### src/rtl/regfile_wb_arbiter.sv
// Writeback arbiter for two result producers feeding one register-file write
// port, plus a pending-write scoreboard used by issue for hazard detection.
//
// Handshake: a request is accepted in any cycle where reqN_valid and
// reqN_ready are both high at the rising clock edge. Ready is a combinational
// grant that depends on the valids. At most one ready is high per cycle, and
// neither is ever high while rst_n is low.
module regfile_wb_arbiter #(
    parameter int XLEN  = 32,
    parameter int NREGS = 32
) (
    input  logic            clk,
    input  logic            rst_n,
    input  logic            req0_valid,
    output logic            req0_ready,
    input  logic [4:0]      req0_rd,
    input  logic [XLEN-1:0] req0_data,
    input  logic            req1_valid,
    output logic            req1_ready,
    input  logic [4:0]      req1_rd,
    input  logic [XLEN-1:0] req1_data,
    input  logic            alloc_valid,
    input  logic [4:0]      alloc_rd,
    input  logic [4:0]      rs1,
    input  logic [4:0]      rs2,
    output logic            rs1_busy,
    output logic            rs2_busy,
    output logic            rf_we,
    output logic [4:0]      rf_waddr,
    output logic [XLEN-1:0] rf_wdata,
    output logic [31:0]     busy_vec
);

    // Requester that won the most recent accept. It resets to 1 so that
    // requester 0 wins the first contention.
    logic            last_grant;
    logic            acc0;
    logic            acc1;
    logic            acc_any;
    logic [4:0]      acc_rd;
    logic [XLEN-1:0] acc_data;
    logic [NREGS-1:0] busy_q;
    logic [NREGS-1:0] busy_d;

    // Round-robin grant: a lone requester always wins; on contention the
    // requester that did not win last time wins.
    always_comb begin
        req0_ready = 1'b0;
        req1_ready = 1'b0;
        if (rst_n) begin
            req0_ready = req0_valid && (!req1_valid || last_grant);
            req1_ready = req1_valid && (!req0_valid || !last_grant);
        end
    end

    assign acc0     = req0_valid && req0_ready;
    assign acc1     = req1_valid && req1_ready;
    assign acc_any  = acc0 || acc1;
    assign acc_rd   = acc1 ? req1_rd : req0_rd;
    assign acc_data = acc1 ? req1_data : req0_data;

    // Remember the winner of every accept, including writes to x0.
    always_ff @(posedge clk or negedge rst_n) begin
        if (!rst_n) begin
            last_grant <= 1'b1;
        end else if (acc_any) begin
            last_grant <= acc1;
        end
    end

    // Registered write port. An accept to x0 is consumed silently, and the
    // address and data hold whenever no write is issued.
    always_ff @(posedge clk or negedge rst_n) begin
        if (!rst_n) begin
            rf_we    <= 1'b0;
            rf_waddr <= 5'd0;
            rf_wdata <= '0;
        end else if (acc_any && (acc_rd != 5'd0)) begin
            rf_we    <= 1'b1;
            rf_waddr <= acc_rd;
            rf_wdata <= acc_data;
        end else begin
            rf_we    <= 1'b0;
        end
    end

    // Scoreboard next state: the clear is applied first so that a same-edge
    // alloc to the register being written leaves its bit set. Bit 0 is never set.
    always_comb begin
        busy_d = busy_q;
        if (rf_we) begin
            busy_d[rf_waddr] = 1'b0;
        end
        if (alloc_valid && (alloc_rd != 5'd0)) begin
            busy_d[alloc_rd] = 1'b1;
        end
        busy_d[0] = 1'b0;
    end

    // Scoreboard register.
    always_ff @(posedge clk or negedge rst_n) begin
        if (!rst_n) begin
            busy_q <= '0;
        end else begin
            busy_q <= busy_d;
        end
    end

    assign busy_vec = busy_q;
    assign rs1_busy = busy_q[rs1];
    assign rs2_busy = busy_q[rs2];

endmodule

### config.mk
export PLATFORM = asap7
export DESIGN_NAME = regfile_wb_arbiter
export DESIGN_NICKNAME = d
export VERILOG_FILES = /design/src/rtl/regfile_wb_arbiter.sv
export SDC_FILE = /design/constraint.sdc
export NUM_CORES = 1
export LEC_CHECK = 0
export ABC_AREA = 1
export BUFFER_PORTS_ARGS = -buffer_cell BUFx4_ASAP7_75t_R
export CORE_ASPECT_RATIO = 1.2
export CORE_MARGIN = 1.5
export CORE_UTILIZATION = 55
export CORNER = BC
export CTS_BUF_LIST = BUFx8_ASAP7_75t_R
export CTS_CLUSTER_DIAMETER = 20
export CTS_CLUSTER_SIZE = 14
export DETAILED_ROUTE_END_ITERATION = 6
export HOLD_SLACK_MARGIN = 10.0
export PLACE_DENSITY = 0.85
export SLEW_MARGIN = 10
export SYNTH_ARGS = -nofsm -noshare
export SYNTH_HDL_FRONTEND = slang
export SYNTH_SLANG_ARGS = --single-unit
### constraint.sdc
# times in ps, capacitances in fF
create_clock -name clk -period 255 [get_ports clk]
set_input_delay 51 -clock clk [delete_from_list [all_inputs] [get_ports clk]]
set_output_delay 51 -clock clk [all_outputs]
set_load 2 [all_outputs]
==> results of run 1 <==
## metal layers
| layer | part of all wire [%] | global-route usage (%) | vias to the layer above | routed length, microns |
|---|---|---|---|---|
| M3 | 51 | 22.21 | 427 | 924 |
| M5 | 5.5 | 3.612 | 0 | 100 |
| M1 | - | - | 2298 | - |
| M2 | 31 | 20.57 | 3136 | 568 |
| M4 | 13 | 5.164 | 113 | 230 |
| M7 | 0 | 0 | - | 0 |
| M6 | 0 | 0 | 0 | 0 |
## area by class of cell
class / instances / area, sq um / area share [%]
Tap cell: 90 / 2.624 / 2.740
Clock buffer: 10 / 1.750 / 1.826
Timing Repair Buffer: 182 / 18.69 / 19.51
Tie cell: 71 / 3.106 / 3.242
Sequential cell: 70 / 26.54 / 27.70
Multi-Input combinational cell: 391 / 38.26 / 39.94
Inverter: 99 / 4.389 / 4.581
Clock inverter: 6 / 0.4374 / 0.4566
## sequential cells by signal, summed over array words and instances, names as in the netlist
register and flops:
rf_wdata 32, busy_vec 31, rf_waddr 5, last_grant 1
rf_we 1
## power by group through the flow
stage,registers [mW],logic (mW),clock network (mW)
after floorplan,0.672,0.590,0
after CTS,0.689,0.929,0.350
after detailed placement,0.698,0.927,0
after global placement,0.694,0.914,0
final,0.692,0.923,0.350
after global routing,0.699,0.966,0.365
## placed cells by master, fill, tap and decap left out, types with 5 or more instances in the layout
cell / count
BUFx4: 166
NAND2x1: 111
AO21x1: 98
INVx1: 95
DFFASRHQNx1: 70
TIEHIx1: 70
OAI21x1: 52
AND3x1: 44
AOI21x1: 39
NAND2x2: 13
OR3x1: 12
BUFx8: 10
BUFx3: 10
NOR2x1: 9
INVx2: 6
BUFx6f: 6
NOR3x1: 5
## final timing paths
| kind | start | endpoint | slack (ps) | cells after the start |
|---|---|---|---|---|
| max | rs1[0] | rs1_busy | 9 | 9 |
| min | rst_n | rf_wdata[31] | 37 | 2 |
| max reg2reg | last_grant | rf_wdata[20] | 23 | 11 |
| min reg2reg | rf_waddr[1] | rf_waddr[1] | 44 | 1 |
| max in group asynchronous | rst_n | last_grant | 161 | 2 |
| min in group clk | req0_data[11] | rf_wdata[11] | 42 | 4 |
## cell families after synthesis
group | Yosys count | share of synthesized area [%]
AO/OA/AOI/OAI | 194 | 27.42
buffers and inverters | 129 | 9.736
flip-flops | 70 | 36.92
other | 2 | 0.1217
AND/OR/NAND/NOR | 197 | 25.80
## stage by stage
step | setup WS [ps] | cells | hold slack, ps | power, mW
finish | 9.487 | 919 | 36.86 | 1.965
global route | 4.231 | 919 | 38.83 | 2.030
CTS | 10.81 | 919 | 41.92 | 1.968
detailed placement | -5.418 | 903 | 43.89 | 1.625
global placement | -1.415 | 903 | 42.72 | 1.608
floorplan | 27.41 | 661 | 25.21 | 1.261
==> results.sh, run 1 <==
export IMPL_tns_ps=0
export IMPL_p_sw_share_pct=38.34
export IMPL_ys_top_cells_by_area="DFFASRHQNx1, NAND2x1, AO21x1"
export IMPL_routed_wl_mm=1.824
export IMPL_fillers=670
export IMPL_wl_per_cell_microns=1.985
export IMPL_utilization_pct=75.65
export IMPL_worstPathCellList="BUFx4 > INVx1 > AO21x1 > AOI21x1 > OAI21x1 > AOI21x1 > OAI21x1 > NAND2x1 > BUFx4"
export IMPL_setup_viol=0
export IMPL_viasPerCell=6.501
export IMPL_power_density_nw_per_um2=20520
export IMPL_crit_family="compound AO/OA/AOI/OAI gates"
export IMPL_max_freq_ghz=4.073
export IMPL_pwr_share_seq_pct=35.2
export IMPL_cpPeakStageDelay_ps=28
export IMPL_leakage_nw=50.53
export IMPL_cts_sinks=70
export IMPL_intPower_mw=1.212
export IMPL_areaGrowthSynthToFinish_pct=33.27
export IMPL_drc=0
export IMPL_clock_skew_ps=2.583
export IMPL_die_area_sq_um=208.5
export IMPL_period_minus_slack_ps=245.5
export IMPL_drive_above_1_share_pct=26.78
export IMPL_io_buffers=166
export IMPL_drv_cap=0
export IMPL_yosys_top_cells_count="NAND2x1, AO21x1, INVx1"
export IMPL_grt_pass1_wl_mm=2.878
export IMPL_worst_pin_slew_ps=101.3
export IMPL_drtAntennaViolNets=0
export IMPL_critPathLaunchType="input port"
export IMPL_period_share_pct=96.28
export IMPL_cts_root_buf="BUFx8"
export IMPL_synthCells=592
export IMPL_ys_ff_latch=70
export IMPL_grtUsageTotal_pct=10.58
export IMPL_combPwrFrac_pct=47.0
export IMPL_dpl_hpwl_mm=1.522
export IMPL_outcome="finished, final reports clean"
export IMPL_num_vias=5974
export IMPL_grt_max_degree=72
export IMPL_crit_type="input port to output port"
export IMPL_critPathRequiredTime_ps=204
export IMPL_clkLatencyLatePin_ps=41
export IMPL_drt_initial_drc_count=122
export IMPL_hold_viol=0
export IMPL_cts_resized=0
export IMPL_synthArstFlopShare_pct=100.0
export IMPL_placementRows=45
export IMPL_layout_nets=918
export IMPL_synth_top_area_share_pct=36.92
export IMPL_crit_arrival_ps=195
export IMPL_clk_pin_slew_ps=11
export IMPL_ir_worst_vdd_uv=9071
export IMPL_seq_area_frac_synth_pct=36.92
export IMPL_place_congestion=0.5571
export IMPL_postCtsHoldBufs=0
export IMPL_grt_ovfl_total=0
export IMPL_io_pins=168
export IMPL_yosysMostFrequentCell="NAND2x1"
export IMPL_core_area_sq_um=126.6
export IMPL_path_buf_inv=3
export IMPL_synth_warning_count=1
export IMPL_clockBufferDepth=2
export IMPL_crit_path_top_delay_cell="INVx1"
export IMPL_cts_setup_buffers=0
export IMPL_synth_top_cell_by_area="DFFASRHQNx1"
export IMPL_min_delay_path_class="input port to async pin"
export IMPL_die_height_microns=15.52
export IMPL_drv_slew=0
export IMPL_numCtsBuffers=9
export IMPL_diodes=0
export IMPL_h_tree_depth=3
export IMPL_worst_setup_path_end_kind="output port"
export IMPL_postPlaceCellArea_sq_um=93.60
export IMPL_grt_pass1_vias=5728
export IMPL_postLayoutCellArea_sq_um=95.79
export IMPL_relSlewSlack_pct=68.34
export IMPL_cts_tree="built"
export IMPL_die_width_microns=13.44
export IMPL_initial_core_util_pct=56.76
export IMPL_dr_pass1_iters=4
export IMPL_p_switching_mw=0.7535
export IMPL_ys_flop_type="DFFASRHQNx1"
export IMPL_synth_cell_types=22
export IMPL_p_clk_share_pct=17.8
export IMPL_syn_area_sq_um=71.88
export IMPL_crit_fanout=11
export IMPL_grt_setup_unrepaired="false"
export IMPL_synth_area_per_cell_sq_um=0.1214
Power figures use the tool's default switching activity.
==> inputs of run 2 (changes only) <==
--- a/config.mk
+++ b/config.mk
@@ -5,18 +5,17 @@
 export SDC_FILE = /design/constraint.sdc
 export NUM_CORES = 1
 export LEC_CHECK = 0
-export ABC_AREA = 1
 export BUFFER_PORTS_ARGS = -buffer_cell BUFx4_ASAP7_75t_R
 export CORE_ASPECT_RATIO = 1.2
 export CORE_MARGIN = 1.5
-export CORE_UTILIZATION = 55
+export CORE_UTILIZATION = 54
 export CORNER = BC
 export CTS_BUF_LIST = BUFx8_ASAP7_75t_R
 export CTS_CLUSTER_DIAMETER = 20
 export CTS_CLUSTER_SIZE = 14
 export DETAILED_ROUTE_END_ITERATION = 6
 export HOLD_SLACK_MARGIN = 10.0
-export PLACE_DENSITY = 0.85
+export PLACE_DENSITY = 0.84
 export SLEW_MARGIN = 10
 export SYNTH_ARGS = -nofsm -noshare
 export SYNTH_HDL_FRONTEND = slang
==> run 2 against run 1 <==
Net effect:
- the run now ends with negative setup slack unresolved
- combinational power fell by 7.6%
- clock power barely moved
- clock skew fell by 0.67 ps
- register-to-register slack improved by 25 ps
- power down 5.0%
- sequential power decreased by 4.3%
- synthesized area fell by 4.8%
- routed wire length down 2.0%
- critical path depth shrank 3
- largest cell class unchanged
==> results.sh, run 2 <==
export IMPL_initial_core_util_pct=54.87
export IMPL_min_delay_path_class="input port to async pin"
export IMPL_diodes=0
export IMPL_placementRows=45
export IMPL_numCtsBuffers=9
export IMPL_clkLatencyLatePin_ps=39
export IMPL_mostFrequentLayoutCells="BUFx4, INVx1, DFFASRHQNx1, TIEHIx1, NAND2x1"
export IMPL_setup_viol=1
export IMPL_num_vias=5880
export IMPL_drv_slew=0
export IMPL_period_minus_slack_ps=258.6
export IMPL_grt_ovfl_total=0
export IMPL_synth_top_area_share_pct=38.80
export IMPL_drt_initial_drc_count=124
export IMPL_cpPeakStageDelay_ps=51
export IMPL_synthCells=541
export IMPL_place_congestion=0.5658
export IMPL_synth_top_cell_by_area="DFFASRHQNx1"
export IMPL_power_density_nw_per_um2=20140
export IMPL_top_register="rf_wdata"
export IMPL_relSlewSlack_pct=54.63
export IMPL_yosysMostFrequentCell="INVx1"
export IMPL_grt_setup_unrepaired="true"
export IMPL_ys_top_cells_by_area="DFFASRHQNx1, OA211x2, INVx1"
export IMPL_grt_pass1_vias=5584
export IMPL_leakage_nw=50.08
export IMPL_h_tree_depth=3
export IMPL_worst_setup_path_end_kind="output port"
export IMPL_synth_comb_area_leader="compound AO/OA/AOI/OAI gates"
export IMPL_drive_above_1_share_pct=35.80
export IMPL_die_area_sq_um=203.4
export IMPL_seq_area_frac_synth_pct=38.80
export IMPL_clockBufferDepth=2
export IMPL_final_cells=875
export IMPL_die_height_microns=15.33
export IMPL_drc=0
export IMPL_outcome="finished, violations left"
export IMPL_viasPerCell=6.720
export IMPL_clk_pin_slew_ps=12
export IMPL_violations="negative setup slack"
export IMPL_dpl_hpwl_mm=1.492
export IMPL_fin_ws_ps=-3.576
export IMPL_hold_viol=0
export IMPL_wl_m4_microns=273
export IMPL_crit_fanout=3
export IMPL_grtUsageTotal_pct=10.49
export IMPL_cts_tree="built"
export IMPL_areaGrowthSynthToFinish_pct=35.58
export IMPL_dp_cells=851
export IMPL_grt_max_degree=60
export IMPL_crit_type="flop to output port"
export IMPL_synthArstFlopShare_pct=100.0
export IMPL_synth_warning_count=1
export IMPL_wl_per_cell_microns=2.043
export IMPL_ys_ff_latch=70
export IMPL_critPathRequiredTime_ps=204
export IMPL_layout_nets=875
export IMPL_worst_pin_slew_ps=145.2
export IMPL_final_common_cell="BUFx4"
export IMPL_die_width_microns=13.27
export IMPL_worstPathCellList="NOR2x1 > AO21x1 > AO32x1 > OR5x1 > OA211x2 > BUFx6f"
export IMPL_io_buffers=166
export IMPL_routed_wl_mm=1.788
export IMPL_synthAdderAreaFrac_pct=0
export IMPL_synth_cell_types=33
export IMPL_core_area_sq_um=124.7
export IMPL_io_pins=168
export IMPL_dr_pass1_iters=4
export IMPL_max_freq_ghz=3.867
export IMPL_synth_compound_area_share_pct=32.42
export IMPL_drv_cap=0
export IMPL_cts_sinks=70
export IMPL_grt_pass1_wl_mm=2.762
export IMPL_cts_root_buf="BUFx8"
export IMPL_ys_flop_type="DFFASRHQNx1"
export IMPL_drtAntennaViolNets=0
export IMPL_yosys_area_share_xor_xnor_pct=0
export IMPL_place_ws_ps=-0.7640
export IMPL_reg2reg_setup_slack_ps=48
export IMPL_synth_simple_area_share_pct=15.99
export IMPL_period_share_pct=101.4
export IMPL_ir_worst_vdd_uv=8634
export IMPL_m2_length_microns=532
export IMPL_crit_arrival_ps=208
export IMPL_crit_path_top_delay_cell="DFFASRHQNx1"
export IMPL_syn_area_sq_um=68.40
export IMPL_yosys_top_cells_count="INVx1, DFFASRHQNx1, NAND2x1"
export IMPL_critPathLaunchType="flop"
export IMPL_clock_skew_ps=1.914
export IMPL_wl_m3_microns=904
export IMPL_synth_area_per_cell_sq_um=0.1264
export IMPL_largest_register_ffs=32
-- run 2: changes by cell type after synthesis, moves of 11 or more --
cell and delta:
NAND2x2 -12, OAI21x1 -25, NAND2x1 -57, AND2x2 +11
AOI21x1 -31, AOI22x1 +32, AO21x1 -49, INVx1 +30
AND3x1 -29, OA211x2 +51
-- run 2: report_power, final --
group	internal [mW]	switching, mW
sequential	0.547	0.115
combinational	0.464	0.389
clock	0.201	0.152
total	1.21	0.656
-- run 2: timing repair --
| action | in CTS | in global routing |
|---|---|---|
| setup buffers | 8 | 1 |
| setup endpoints to repair | 2 | 2 |
| hold buffers | 0 | 0 |
| pin swaps | 9 | 3 |
| gates resized for setup | 2 | 1 |
-- run 2: layer usage --
layer,track usage (%),vias to the layer above,part of all wire (%)
M1,-,2227,-
M2,18.96,3090,30
M3,22.50,477,51
M4,6.368,84,15
M5,3.217,2,4.3
M6,0,0,0
M7,0,-,0
-- run 2: path summary, 6_finish.rpt --
| kind | endpoint | from | depth (start not counted) |
|---|---|---|---|
| max | rs1_busy | busy_vec[28] | 6 |
| min | rf_wdata[1] | rst_n | 2 |
| max reg2reg | rf_waddr[1] | last_grant | 6 |
| min reg2reg | rf_wdata[17] | rf_wdata[17] | 1 |
| max in group asynchronous | busy_vec[12] | rst_n | 2 |
| min in group clk | rf_wdata[17] | rf_wdata[17] | 1 |
-- run 2: kinds of logic after synthesis --
family	after synthesis
AO/OA/AOI/OAI	189
buffers and inverters	158
AND/OR/NAND/NOR	122
other	2
flip-flops	70
-- run 2: final cells by class --
class                      count  area, sq um
clock buffer                  11        1.925
fill                         645        31.93
inverter                     126        5.526
clock inverter                 4       0.2770
tie                           71        3.106
multi-input combinational    311        33.11
tap                           90        2.624
sequential                    70        26.54
timing repair buffer         192        19.62
-- run 2: metrics by stage --
step | hold slack (ps) | setup TNS (ps) | power [mW] | util [%] | instance area, sq um
global placement | 38.23 | 0 | 1.472 | 71.94 | 89.68
finish | 28.00 | -3.576 | 1.868 | 74.39 | 92.73
detailed placement | 38.36 | -0.7640 | 1.486 | 71.94 | 89.68
global route | 27.32 | -14.39 | 1.922 | 74.39 | 92.73
floorplan | 25.21 | 0 | 1.151 | - | 71.41
CTS | 27.35 | -2.952 | 1.864 | 74.30 | 92.63
-- run 2: worst max-delay path: cells and delay by family (launching register included) --
family,cells,cell delay [ps]
AO/OA/AOI/OAI,3,66
AND/OR/NAND/NOR,2,35
buffers and inverters,1,13
flip-flops,1,51
